===== src/rtl/nim_pkg.sv =====
// Shared types and helpers for the Nim board renderer.
// Holds board geometry, the column and colour types, the render FSM states
// and the stone-count to column-mask mapping.
package nim_pkg;

    localparam int NUM_PILES  = 4;
    localparam int MAX_STONES = 8;
    localparam int NUM_COLS   = 8;

    typedef logic [7:0] col_t;
    typedef logic [2:0] rgb_t;

    typedef enum logic [1:0] {
        IDLE,
        RENDER,
        SWAP
    } render_state_t;

    // Colour used for the selected pile while the blink phase is on.
    localparam rgb_t COLOR_SELECT = 3'b010;

    // Stones stack from the bottom row (LSB); counts of 8 or more fill the column.
    function automatic col_t stone_mask(input logic [3:0] count);
        if (count >= 4'(MAX_STONES)) begin
            return 8'hFF;
        end
        return (8'd1 << count[2:0]) - 8'd1;
    endfunction

endpackage


===== src/rtl/nim_column_gen.sv =====
// Combinational column generator: turns a stone count and an {r,g,b}
// colour into one column for each of the three colour planes.
module nim_column_gen
    import nim_pkg::*;
(
    input  logic [3:0] count,
    input  logic [2:0] colour,
    output logic [7:0] red,
    output logic [7:0] green,
    output logic [7:0] blue
);

    col_t mask;

    // Build the stone mask and gate it into each plane by its colour bit.
    always_comb begin
        mask  = stone_mask(count);
        red   = colour[2] ? mask : 8'h00;
        green = colour[1] ? mask : 8'h00;
        blue  = colour[0] ? mask : 8'h00;
    end

endmodule


===== src/rtl/nim_board_renderer.sv =====
// Nim board renderer: snapshots the game state, draws it one column per
// cycle into a back buffer, then swaps it into the registered front buffer.
// Also owns the blink timer that flashes the selected pile.
// Optional feature macro: NIM_WIN_FLASH_EN (whole-board flash on game over).
module nim_board_renderer
    import nim_pkg::*;
#(
    parameter int         BLINK_DIV     = 25_000_000,
    parameter logic [2:0] PILE_COLOR_P0 = 3'b100,
    parameter logic [2:0] PILE_COLOR_P1 = 3'b001
)
(
    input  logic            clk,
    input  logic            reset,
    input  logic [0:3][3:0] pile_count,
    input  logic            player,
    input  logic            sel_valid,
    input  logic [1:0]      sel_pile,
    input  logic            game_over,
    input  logic            update_req,
    output logic            busy,
    output logic            frame_done,
    output logic [0:7][7:0] image_red,
    output logic [0:7][7:0] image_green,
    output logic [0:7][7:0] image_blue
);

    localparam int BLINK_W = $clog2(BLINK_DIV);

    render_state_t state;
    render_state_t next_state;

    logic [BLINK_W-1:0] blink_cnt;
    logic               blink_phase;
    logic               blink_wrap;
    logic               new_request;
    logic               trigger;
    logic               pending;

    logic [0:3][3:0]    snap_count;
    logic               snap_player;
    logic               snap_sel_valid;
    logic [1:0]         snap_sel_pile;
    logic               snap_phase;
`ifdef NIM_WIN_FLASH_EN
    logic               snap_game_over;
`else
    logic               unused_game_over;
`endif

    logic [2:0]         col;
    logic [3:0]         render_count;
    logic [2:0]         render_colour;
    logic [7:0]         gen_red;
    logic [7:0]         gen_green;
    logic [7:0]         gen_blue;

    logic [0:7][7:0]    back_red;
    logic [0:7][7:0]    back_green;
    logic [0:7][7:0]    back_blue;

    assign blink_wrap  = (blink_cnt == BLINK_W'(BLINK_DIV - 1));
    assign new_request = update_req | blink_wrap;
    assign trigger     = new_request | pending;
    assign busy        = (state != IDLE);

`ifndef NIM_WIN_FLASH_EN
    // game_over only matters for the win flash; keep it visibly consumed.
    assign unused_game_over = game_over;
`endif

    // Blink timer: free-running half-period counter that flips the phase on wrap.
    always_ff @(posedge clk or posedge reset) begin
        if (reset) begin
            blink_cnt   <= '0;
            blink_phase <= 1'b0;
        end else if (blink_wrap) begin
            blink_cnt   <= '0;
            blink_phase <= ~blink_phase;
        end else begin
            blink_cnt   <= blink_cnt + 1'b1;
        end
    end

    // Render FSM state register.
    always_ff @(posedge clk or posedge reset) begin
        if (reset) begin
            state <= IDLE;
        end else begin
            state <= next_state;
        end
    end

    // Render FSM next-state: idle until triggered, eight column cycles, one swap.
    always_comb begin
        next_state = state;
        case (state)
            IDLE:    if (trigger) next_state = RENDER;
            RENDER:  if (col == 3'd7) next_state = SWAP;
            SWAP:    next_state = IDLE;
            default: next_state = IDLE;
        endcase
    end

    // Snapshot, column counter, pending flag and the post-swap frame_done pulse.
    always_ff @(posedge clk or posedge reset) begin
        if (reset) begin
            snap_count     <= '0;
            snap_player    <= 1'b0;
            snap_sel_valid <= 1'b0;
            snap_sel_pile  <= 2'd0;
            snap_phase     <= 1'b0;
`ifdef NIM_WIN_FLASH_EN
            snap_game_over <= 1'b0;
`endif
            col            <= 3'd0;
            pending        <= 1'b0;
            frame_done     <= 1'b0;
        end else begin
            frame_done <= (state == SWAP);
            case (state)
                IDLE: begin
                    if (trigger) begin
                        snap_count     <= pile_count;
                        snap_player    <= player;
                        snap_sel_valid <= sel_valid;
                        snap_sel_pile  <= sel_pile;
                        // Capture the phase the timer is moving to on this edge.
                        snap_phase     <= blink_phase ^ blink_wrap;
`ifdef NIM_WIN_FLASH_EN
                        snap_game_over <= game_over;
`endif
                        col            <= 3'd0;
                        pending        <= 1'b0;
                    end
                end
                RENDER: begin
                    col <= col + 3'd1;
                    if (new_request) pending <= 1'b1;
                end
                SWAP: begin
                    if (new_request) pending <= 1'b1;
                end
                default: begin
                    col <= 3'd0;
                end
            endcase
        end
    end

    // Pick the stone count and colour for the column being drawn this cycle.
    always_comb begin
        render_count  = snap_count[col[2:1]];
        render_colour = snap_player ? PILE_COLOR_P1 : PILE_COLOR_P0;
        if (snap_sel_valid && (snap_sel_pile == col[2:1]) && snap_phase) begin
            render_colour = COLOR_SELECT;
        end
`ifdef NIM_WIN_FLASH_EN
        if (snap_game_over) begin
            render_count  = snap_phase ? 4'd8 : 4'd0;
            render_colour = snap_player ? PILE_COLOR_P1 : PILE_COLOR_P0;
        end
`endif
    end

    nim_column_gen u_column_gen (
        .count  (render_count),
        .colour (render_colour),
        .red    (gen_red),
        .green  (gen_green),
        .blue   (gen_blue)
    );

    // Back buffer: one column written per RENDER cycle.
    always_ff @(posedge clk or posedge reset) begin
        if (reset) begin
            back_red   <= '0;
            back_green <= '0;
            back_blue  <= '0;
        end else if (state == RENDER) begin
            back_red[col]   <= gen_red;
            back_green[col] <= gen_green;
            back_blue[col]  <= gen_blue;
        end
    end

    // Front buffer: whole frame copied in the single SWAP cycle.
    always_ff @(posedge clk or posedge reset) begin
        if (reset) begin
            image_red   <= '0;
            image_green <= '0;
            image_blue  <= '0;
        end else if (state == SWAP) begin
            image_red   <= back_red;
            image_green <= back_green;
            image_blue  <= back_blue;
        end
    end

endmodule


===== config.mk =====
export PLATFORM = asap7
export DESIGN_NAME = nim_board_renderer
export DESIGN_NICKNAME = d
export VERILOG_FILES = /design/src/rtl/nim_pkg.sv /design/src/rtl/nim_column_gen.sv /design/src/rtl/nim_board_renderer.sv
export SDC_FILE = /design/constraint.sdc
export NUM_CORES = 1
export LEC_CHECK = 0
export BUFFER_PORTS_ARGS = -buffer_cell BUFx3_ASAP7_75t_R
export CAP_MARGIN = 5
export CELL_PAD_IN_SITES_DETAIL_PLACEMENT = 0
export CELL_PAD_IN_SITES_GLOBAL_PLACEMENT = 2
export CORE_MARGIN = 2.5
export CORE_UTILIZATION = 42
export CORNER = TC
export CTS_CLUSTER_DIAMETER = 15
export CTS_CLUSTER_SIZE = 25
export DETAILED_ROUTE_END_ITERATION = 16
export GPL_ROUTABILITY_DRIVEN = 0
export PLACE_DENSITY = 0.93
export SYNTH_ARGS = -nofsm -noshare
export SYNTH_HDL_FRONTEND = slang
export SYNTH_HIERARCHICAL = 1
export SYNTH_MINIMUM_KEEP_SIZE = 0
export SYNTH_SLANG_ARGS = --single-unit
export TNS_END_PERCENT = 100

===== constraint.sdc =====
# times in ps, capacitances in fF
create_clock -name clk -period 1377 [get_ports clk]
set_input_delay 68.85 -clock clk [delete_from_list [all_inputs] [get_ports clk]]
set_output_delay 68.85 -clock clk [all_outputs]
set_load 0.5 [all_outputs]

Word-level counts from Yosys, hierarchy flattened

Index checks and enable logic that the tools add are counted.

Register bits after elaboration: 438
Latch bits: 0
RAM bits: 0
Memory bits (read-only): 0
Bits of input ports: 24
Logic and storage cells: 121
Memories kept: 0

$add $sub $neg: 3
$mul: 0
Div/mod/pow operators: 0
Magnitude comparators: 4
Equal/unequal tests: 8
Shift operators: 1
Mux-type cells: 25
Bitwise gates (word level): 7
Reductions and logical operators: 11

Operators by type and width:

| cell                                                        | count |
|---|---|
| bitwise mux 64 bit                                          | 3 |
| two-way mux 8 bit                                           | 6 |
| adder 25 x 1 -> 25 bit (second input constant)              | 1 |
| == test 25 bit (second input constant)                      | 1 |
| two-way mux 25 bit                                          | 1 |
| demux 8 bit (select 3 bit)                                  | 1 |
| two-way mux 3 bit                                           | 3 |
| case mux 3 bit (3 select lines)                             | 1 |
| binary-select mux 4 bit (select 2 bit)                      | 1 |
| >= comparator 4 bit (second input constant)                 | 2 |
| two-way mux 4 bit                                           | 2 |
| left shift 1 x 3 -> 8 bit (first input constant)            | 1 |
| subtractor 8 x 1 -> 8 bit (second input constant)           | 1 |
| AND reduction 2 bit                                         | 3 |
| less-than comparator 4 x 1 -> 1 bit (second input constant) | 1 |
| two-way mux 2 bit                                           | 2 |
| inequality test 2 bit (second input constant)               | 2 |
| inverter 3 -> 4 bit                                         | 1 |
| case mux 2 bit (2 select lines)                             | 1 |
| nonzero test 2 bit                                          | 2 |
| adder 3 x 1 -> 3 bit (second input constant)                | 1 |
| == test 3 bit (second input constant)                       | 1 |
| >= comparator 3 bit (second input constant)                 | 1 |
| logical AND 1 bit                                           | 3 |
| 13 further kinds                                            | 17 |

Depth between registers and ports, before layout

Gate-level depths: netlist of run 1.

Depth in word-level cells: 9
Mapped depth: 9
Mapped depth without buffers: 6

By module

The synthesis of run 1 kept the hierarchy.

By module, submodules not included:

| module             | instances | cells each | area each (um2) | sequential area each (um2) |
|---|---|---|---|---|
| nim_board_renderer | 1         | 1714       | 275.387         | 166.037 |
| nim_column_gen     | 1         | 32         | 3.178           | 0.000 |

Least setup slack after synthesis of run 1

No wires, ideal clock.

Path type: register to register
Start: reg blink_cnt[0]
End: reg blink_cnt[17]
Arrival time: 325.1 ps
Path slack: 1033.0 ps
Stages on the path, launching flop included: 7
Clock period less this slack: 344.0 ps
Path through: DFFASRHQNx1 -> OR5x1 -> OR5x1 -> OR3x1 -> BUFx6f -> OR3x1 -> XOR2x2

Word-level cells in the longest chain between the ends: 2

Ends and longest elaborated chain:

| what                                                            | RTL line                                           | RTL |
|---|---|---|
| start, declared                                                 | nim_board_renderer.sv:33                           | `logic [BLINK_W-1:0] blink_cnt;` |
| start signal, assigned                                          | nim_board_renderer.sv:81                           | `blink_cnt <= blink_cnt + 1'b1;` |
| adder 25 x 1 -> 25 bit / == test 25 bit (equally long branches) | nim_board_renderer.sv:81, nim_board_renderer.sv:62 |  |
| two-way mux 25 bit (*)                                          | nim_board_renderer.sv:77                           | `end else if (blink_wrap) begin` |

Mark *: on every way between the ends. The rest lies on a longest branch, timed or not.
A chain may end at the register's enable or synchronous reset.

Worst setup path after layout of run 1

Start: reg state[1]
End: reg image_red[10] (netlist name)

Word-level cells in the longest chain between the ends: 1

Ends and longest elaborated chain:

| what                   | RTL line                  | RTL |
|---|---|---|
| start, declared        | nim_board_renderer.sv:30  | `render_state_t state;` |
| start signal, assigned | nim_board_renderer.sv:90  | `state <= next_state;` |
| == test 2 bit          | nim_board_renderer.sv:193 | `end else if (state == SWAP) begin` |
| end signal, assigned   | nim_board_renderer.sv:194 | `image_red <= back_red;` |
| end, declared          | nim_board_renderer.sv:23  | `output logic [0:7][7:0] image_red,` |

Every way passes these cells.

==> results of run 1 <==
[area by class of cell]
cell class / instances / area, um^2 / share of cell area
clock buffer: 21 / 6.30 / 0.0194
inverter: 234 / 10.3 / 0.0316
tie: 438 / 19.2 / 0.0589
multi-input combinational: 971 / 94.6 / 0.291
sequential: 438 / 166 / 0.511
tap: 236 / 6.88 / 0.0212
clock inverter: 1 / 0.350 / 0.00108
timing repair buffer: 233 / 21.4 / 0.0659
[cell usage after synthesis (all sizes together)]
cell type  count  area share
DFFASRHQN    438        0.60
OR2           15      0.0047
OR4            8      0.0029
AND4           3      0.0011
AO22           1     0.00047
OAI21         14      0.0059
INV          234       0.037
AOI211         1     0.00063
AOI21         20      0.0084
NAND2        396        0.12
AND3          11      0.0035
OA21         391        0.14
AO21           7      0.0022
AND5           2     0.00084
BUF          102       0.028
XOR2          10      0.0058
AO31           1     0.00084
AND2          23      0.0072
NOR3           3      0.0017
OR3           19      0.0060
OA211         27       0.011
OA222          1     0.00063
OR5            4      0.0017
XNOR2          5      0.0029
TIEHI          1     0.00016
NAND3          1     0.00058
AO32           2     0.00084
NOR2           6      0.0019
[worst max-delay path, stage by stage (launching register included)]
cell and delay [ps]:
DFFASRHQNx1 84, INVx1 20, AND2x2 42, BUFx10 50, BUFx24 47, BUFx6f 93, NAND2x1 32, OA21x2 26
[power by group through the flow]
stage / Combinational [W] / Clock [W] / Sequential, W
floorplan: 0.000535 / 0 / 0.000723
detailed placement: 0.000713 / 0 / 0.000731
global placement: 0.000708 / 0 / 0.000730
CTS: 0.000718 / 0.000221 / 0.000723
global route: 0.000751 / 0.000231 / 0.000732
finish: 0.000706 / 0.000217 / 0.000722
[per-layer routing]
| metal | up-vias | wire, um | global-route usage |
|---|---|---|---|
| M2 | 9835 | 2240 | 0.174 |
| M6 | 0 | 0 | 0 |
| M3 | 856 | 2780 | 0.144 |
| M5 | 0 | 159 | 0.0118 |
| M1 | 6218 | - | - |
| M4 | 149 | 635 | 0.0253 |
| M7 | - | 0 | 0 |
[stage by stage]
stage                     total power, W  instances  setup slack, ps  instance area, um^2  hold slack [ps]
after CTS                        0.00166       2570              884                  324             2.57
after floorplan                  0.00126       2183             87.1                  298             54.7
final                            0.00165       2572              879                  325             6.10
after detailed placement         0.00144       2548              891                  317             57.7
after global placement           0.00144       2548              894                  317             56.4
after global routing             0.00171       2572              863                  325            0.407
[flip-flops by register name (all words and copies together) (netlist names), 3 cells and up]
register / flops
back_red: 64
col: 3
image_green: 64
image_blue: 64
image_red: 64
snap_count: 16
blink_cnt: 25
back_blue: 64
back_green: 64
[cells by family (layout without fill, tap and decap cells)]
group	after synthesis	count (layout)	share of synthesized area
AO/OA/AOI/OAI	465	465	0.174
XOR/XNOR	15	15	0.00864
buffers and inverters	336	489	0.0643
flip-flops	438	438	0.596
other	1	438	0.000157
AND/OR/NAND/NOR	491	491	0.156
[placed cells by master, fill, tap and decap left out, types with 2 or more instances in the layout]
| cell | synthesis | routed |
|---|---|---|
| AOI21x1 | 20 | 20 |
| OA21x2 | 391 | 391 |
| BUFx6f | 3 | 4 |
| DFFASRHQNx1 | 438 | 438 |
| OR3x1 | 19 | 19 |
| OA211x2 | 27 | 27 |
| TIEHIx1 | 1 | 438 |
| BUFx24 | 0 | 2 |
| NAND2x1 | 396 | 396 |
| NOR3x1 | 3 | 3 |
| BUFx3 | 1 | 226 |
| INVx1 | 234 | 233 |
| AND5x1 | 2 | 2 |
| BUFx16f | 0 | 18 |
| OR2x2 | 15 | 15 |
| OAI21x1 | 14 | 14 |
| XOR2x2 | 10 | 10 |
| OR5x1 | 4 | 4 |
| AND3x1 | 10 | 10 |
| AND4x1 | 3 | 3 |
| NOR2x1 | 6 | 6 |
| BUFx8 | 0 | 3 |
| AO21x1 | 7 | 7 |
| OR4x1 | 8 | 8 |
| AO32x1 | 2 | 2 |
| XNOR2x2 | 5 | 5 |
| AND2x2 | 23 | 23 |
[final timing paths]
check / startpoint / to / slack, ps / depth (start not counted)
worst max-delay path: state[1] / image_red[10] / 879 / 7
worst min-delay path: pile_count[3] / snap_count[3] / 6 / 4
worst max register to register: state[1] / image_red[10] / 879 / 7
worst min register to register: snap_count[7] / snap_count[7] / 57 / 1
max in group asynchronous: reset / image_green[32] / 1157 / 3
min in group asynchronous: reset / image_red[45] / 8 / 2
==> impl_metrics.ini, run 1 <==
[outcome]
status = completed

[synth]
synth_seq_area_share = 0.596
ys.warnings.count = 33
synth.distinct_cells = 31
ys_ff_latch = 438
synth_area_um2 = 279
syn_avg_cell_area_um2 = 0.160
postSynthCellCount = 1746

[route]
drt-pass1-iter-count = 4
dr.first_iter.drc_count = 446
drc = 0
viasPerCell = 6.63
drt-wirelength-per-cell_um = 2.26
via_count = 17100
wirelength_mm = 5.82
ant_nets = 0

[cts]
cts_root_buf = BUFx8
ctsHtreeMaxLevel = 1
ctsResizeCount = 0
clock_path_buffers = 3
cts_setup_buffers = 0
cts_tree = built
clk_pin_slew_ps = 22
cts_sinks = 438
ctsHoldBuffers = 0
cts_made_buffers = 21
clkLatencyLatePin_ps = 96

[sta]
finalMaxSlewViolations = 0
period_minus_slack_ps = 498
rsz0062_at_grt = false
finalSetupViolations = 0
max_slew_margin = 0.0775
fmax_mhz = 2010
setup_tns_ps = 0
hold_viol = 0
worst_pin_slew_ps = 295
finClkSkew_ps = 13.4
fin_crit_sh = 0.361

[min_path]
hold_path.class = in2reg

[global_route]
grt_first_pass_wirelength_mm = 8.81
grt_max_degree = 156
grt.overflow.total = 0
grt_usage = 0.0724
grt_pass1_vias = 15000

[critical_path]
worstPathMaxFanout = 111
critPathKind = reg2reg
required_ps = 1447
endpoint_kind = flip-flop
crit_arrival_ps = 568
start_kind = flip-flop

[power]
power_density_mw_per_mm2 = 5060
sequentialPowerShare = 0.439
internal_power_w = 0.00109
netSwitchingFraction = 0.335
ir_drop_mv = 1.38
comb_power_share = 0.429
p_leak_nw = 217
switching_power_w = 0.000551
p_clk_frac = 0.132

[floorplan]
start_util = 0.427
dieWidth_um = 30.8
die_y_um = 30.8
die-area_um2 = 946
fp-row-count = 94
io_pins = 218
fp.coreArea_um2 = 652

[place]
port_buffers = 216
dp_hpwl_mm = 3.98

[final_layout]
nets = 2361
area_delta_synth_final_pct = 16.7
n_fill_cell = 3308
num_antenna_cells = 0
drive_above_1_share = 0.313
utilization = 0.498

[job]
drv_cap = 0
(Power assumes the default switching activity.)
==> run 2, diff against run 1 <==
- clock period: 1377 -> 458 ps (I/O delays scaled with it)
==> run 2 against run 1 <==
  * Maximum frequency grew 22%
  * Clock skew shrank 4.2 ps
  * Hold slack worse by 0.70 ps
  * Count of clock-buffer cells in the layout is the same
  * Core utilization grew 0.85 points
  * Sequential share of layout area is 0.86 points lower
  * Worst setup slack got worse by 830 ps
  * Total power grew to 3.0 times the previous value
  * Global-route usage is 0.083 points higher
  * Final cell count is 3.0% higher
  * Via count up 2.2%
  * Critical endpoint is now back_red[36]
==> impl_metrics.ini, run 2 (synthesized netlist as in run 1, its figures left out) <==
[outcome]
status = completed

[route]
drt-wirelength-per-cell_um = 2.22
ant_nets = 0
dr.first_iter.drc_count = 393
drt-pass1-iter-count = 5
wirelength_mm = 5.89
viasPerCell = 6.58
via_count = 17400
drc = 0

[floorplan]
fp.coreArea_um2 = 652
io_pins = 218
die-area_um2 = 946
start_util = 0.427
dieWidth_um = 30.8
fp-row-count = 94
die_y_um = 30.8

[place]
placed_cells = 2565
port_buffers = 216
dp_hpwl_mm = 4.16

[final_layout]
nets = 2437
drive_above_1_share = 0.334
area_delta_synth_final_pct = 18.7
num_antenna_cells = 0
n_fill_cell = 3341
final_cell_mix = DFFASRHQNx1 (438), TIEHIx1 (438), NAND2x1 (396)
stdcell_count = 2648

[cts]
cts_root_buf = BUFx8
clock_path_buffers = 3
cts_made_buffers = 21
clkLatencyLatePin_ps = 92
cts_sinks = 438
cts_tree = built
clk_pin_slew_ps = 20
ctsHtreeMaxLevel = 1

[sta]
setup_tns_ps = 0
finalMaxSlewViolations = 0
hold_viol = 0
max_slew_margin = 0.224
finClkSkew_ps = 9.19
rsz0062_at_grt = false
period_minus_slack_ps = 409
finalSetupViolations = 0
fmax_mhz = 2440
worst_pin_slew_ps = 248
fin_crit_sh = 0.894

[critical_path]
worstSetupStartpoint = col[2]
endpoint_kind = flip-flop
reg2reg_depth = 6
r2r-start = col[2]
required_ps = 532
critPathKind = reg2reg
r2r_end = back_red[36]
crit_arrival_ps = 483
reg2reg_slack_ps = 49
start_kind = flip-flop
worstPathMaxFanout = 14

[global_route]
busiest_layer = M2
grt_pass1_vias = 15400
grt_usage = 0.0733
grt.overflow.total = 0
m2_usage = 0.177
grt_max_degree = 114
m4_usage = 0.0250
m3_usage = 0.146
grt_first_pass_wirelength_mm = 8.91

[power]
power_density_mw_per_mm2 = 15000
p_leak_nw = 223
ir_drop_mv = 4.33
comb_power_share = 0.432
netSwitchingFraction = 0.335
internal_power_w = 0.00330
switching_power_w = 0.00166
p_clk_frac = 0.131
sequentialPowerShare = 0.437

[min_path]
hold_path.class = in2async

[job]
drv_cap = 0
==> run 2: metal layers <==
layer | part of all wire | up-vias | routed length [um]
M6 | 0 | 0 | 0
M3 | 0.48 | 877 | 2810
M2 | 0.39 | 10000 | 2310
M7 | 0 | - | 0
M5 | 0.024 | 0 | 140
M1 | - | 6370 | -
M4 | 0.11 | 147 | 621
==> run 2: worst max path at each step <==
stage / endpoint / cells after the start
2_1_floorplan: back_blue[0] / 1
3_3_place_gp: back_red[20] / 6
3_5_place_dp: back_red[20] / 6
4_1_cts: back_red[20] / 6
5_1_grt: back_red[44] / 6
6_report: back_red[36] / 6
==> run 2: area by class of cell <==
class | count | area (um^2) | share of cell area
clock buffers | 21 | 6.30 | 0.0191
clock inverters | 1 | 0.350 | 0.00106
inverters | 234 | 10.4 | 0.0314
multi-input cells | 971 | 94.6 | 0.286
flip-flops and latches | 438 | 166 | 0.502
well taps | 236 | 6.88 | 0.0208
tie cells | 438 | 19.2 | 0.0580
repair buffers | 309 | 26.9 | 0.0814
==> run 2: power by group through the flow <==
stage	Sequential (W)	Combinational (W)	Clock, W
2_1_floorplan	0.00216	0.00161	0
3_3_place_gp	0.00219	0.00214	0
3_5_place_dp	0.00220	0.00216	0
4_1_cts	0.00217	0.00218	0.000664
5_1_grt	0.00220	0.00228	0.000692
6_report	0.00217	0.00215	0.000653
==> run 2: repair_timing <==
item	CTS	global route
resized for setup	0	0
endpoints found under the setup margin	0	0
hold buffers	61	0
setup buffers	0	0
endpoints found under the hold margin	175	0
==> run 2: stage by stage <==
| stage | utilization | worst slack [ps] | power [W] | area, um^2 | hold WS (ps) |
|---|---|---|---|---|---|
| after floorplan | - | 37.7 | 0.00376 | 298 | 46.1 |
| after global placement | 0.490 | 59.9 | 0.00434 | 319 | 51.8 |
| after detailed placement | 0.490 | 56.5 | 0.00436 | 319 | 52.0 |
| after CTS | 0.507 | 51.8 | 0.00502 | 331 | 1.64 |
| after global routing | 0.507 | 35.6 | 0.00517 | 331 | 3.80 |
| final | 0.507 | 48.7 | 0.00497 | 331 | 5.40 |
==> run 2: critical path, cell delays in order, from the launching register on <==
cell	delay [ps]
DFFASRHQNx1	108
INVx1	60
OAI21x1	24
AO21x1	43
OR2x2	46
AND3x1	64
OA21x2	39
==> run 3, diff against run 2 <==
- PLACE_DENSITY: 0.93 -> default
- PLACE_DENSITY_LB_ADDON: default -> 0.1
==> run 3 against run 2 <==
  * Clock skew grew 1.2 ps
  * Clock power grew 0.6%
  * Die area is the same
  * Via count is essentially flat
  * Routed wire length grew 1.7%
  * Combinational power is essentially flat
  * Total power is essentially flat
  * Sequential power is essentially flat
  * Worst setup slack gained 29 ps
  * Critical path depth is the same
  * Largest power group unchanged
==> impl_metrics.ini, run 3 (synthesized netlist as in run 1, its figures left out) <==
[route]
dr_wl_m4_um = 572
ant_nets = 0
drt-wirelength-per-cell_um = 2.25
wirelength_mm = 5.98
drc = 0
wl_m2_mm = 2.44
drt-pass1-iter-count = 4
via_count = 17400
dr.first_iter.drc_count = 515
route.m3.wl_mm = 2.81
viasPerCell = 6.54

[place]
placed_cells = 2573
port_buffers = 216
dp_hpwl_mm = 4.10

[job]
drv_cap = 0

[cts]
cts_root_buf = BUFx8
clkLatencyLatePin_ps = 94
cts_made_buffers = 21
cts_setup_buffers = 0
clk_pin_slew_ps = 20
ctsHtreeMaxLevel = 1
ctsHoldBuffers = 66
ctsResizeCount = 0
cts_sinks = 438
clock_path_buffers = 3
cts_tree = built

[min_path]
hold_path.class = in2reg

[critical_path]
required_ps = 527
crit_slowest_cell = DFFASRHQNx1
endpoint_kind = flip-flop
start_kind = flip-flop
cpPeakStageDelay_ps = 91
worstPathMaxFanout = 12
crit_arrival_ps = 450
critPathKind = reg2reg
worstPathCellList = INVx1 -> OA211x2 -> AO21x1 -> OR2x2 -> AND3x1 -> OA21x2

[floorplan]
start_util = 0.427
die_y_um = 30.8
fp.coreArea_um2 = 652
dieWidth_um = 30.8
io_pins = 218
fp-row-count = 94
die-area_um2 = 946

[global_route]
m4_usage = 0.0247
m3_usage = 0.147
busiest_layer = M2
grt_first_pass_wirelength_mm = 9.07
grt_pass1_vias = 15500
grt.overflow.total = 0
grt_max_degree = 129
grt_usage = 0.0746
m2_usage = 0.183

[power]
p_leak_nw = 226
power_density_mw_per_mm2 = 15000
ir_drop_mv = 5.36

[sta]
period_minus_slack_ps = 380
fmax_mhz = 2630
setup_tns_ps = 0
finClkSkew_ps = 10.4
hold_viol = 0
max_slew_margin = 0.428
finalSetupViolations = 0
rsz0062_at_grt = false
finalMaxSlewViolations = 0
worst_pin_slew_ps = 183
fin_crit_sh = 0.830

[final_layout]
drive_above_1_share = 0.338
num_antenna_cells = 0
nets = 2452
area_delta_synth_final_pct = 19.4
final_cell_mix = DFFASRHQNx1 (438), TIEHIx1 (438), NAND2x1 (396)
stdcell_count = 2663

[outcome]
status = completed
-- run 3: changes by cell type in the layout (fill, tap and decap cells not counted) --
cell | previous run | this run
BUFx24 | 0 | 2
BUFx3 | 238 | 246
BUFx2 | 61 | 66
-- run 3: worst max-delay path: cells and delay by family (launching register included) --
family                 cells  cell delay [ps]
AOI/OAI and AO/OA          3              108
buffers and inverters      1               43
DFF                        1               91
and+or+nand+nor            2              110
-- run 3: final cells by class --
cell class / count / area (um^2)
fillers: 3429 / 320
flip-flops and latches: 438 / 166
multi-input cells: 971 / 94.6
repair buffers: 324 / 28.8
tie cells: 438 / 19.2
inverters: 234 / 10.4
well taps: 236 / 6.88
clock buffers: 21 / 6.30
clock inverters: 1 / 0.350
-- run 3: worst paths after layout --
path | start | end | slack [ps] | cells past startpoint
setup / recovery | col[1] | back_green[52] | 78 | 6
hold / removal | pile_count[3] | snap_count[3] | 13 | 7
setup reg to reg | col[1] | back_green[52] | 78 | 6
hold reg to reg | snap_count[2] | snap_count[2] | 58 | 1
max in group asynchronous | reset | image_blue[21] | 234 | 8
min in group asynchronous | reset | image_red[33] | 20 | 6
-- run 3: through the flow --
step	setup slack [ps]	hold slack (ps)	total power (W)	cell area, um^2	utilization
6_report	77.7	13.1	0.00497	333	0.510
5_1_grt	59.0	9.81	0.00519	333	0.510
4_1_cts	69.8	6.75	0.00502	332	0.508
3_5_place_dp	75.1	45.5	0.00435	320	0.491
3_3_place_gp	83.7	45.9	0.00434	320	0.491
2_1_floorplan	37.7	46.1	0.00376	298	-
-- run 3: layer usage --
layer,part of all wire,vias to the layer above
M7,0,-
M2,0.41,10100
M5,0.026,0
M4,0.096,144
M3,0.47,778
M6,0,0
M1,-,6400
-- run 3: power by group --
| group | internal (W) | total (W) | switching (W) |
|---|---|---|---|
| clock network | 0.000296 | 0.000657 | 0.000361 |
| logic | 0.00117 | 0.00215 | 0.000977 |
| registers | 0.00184 | 0.00216 | 0.000326 |
| total | 0.00331 | 0.00497 | 0.00166 |
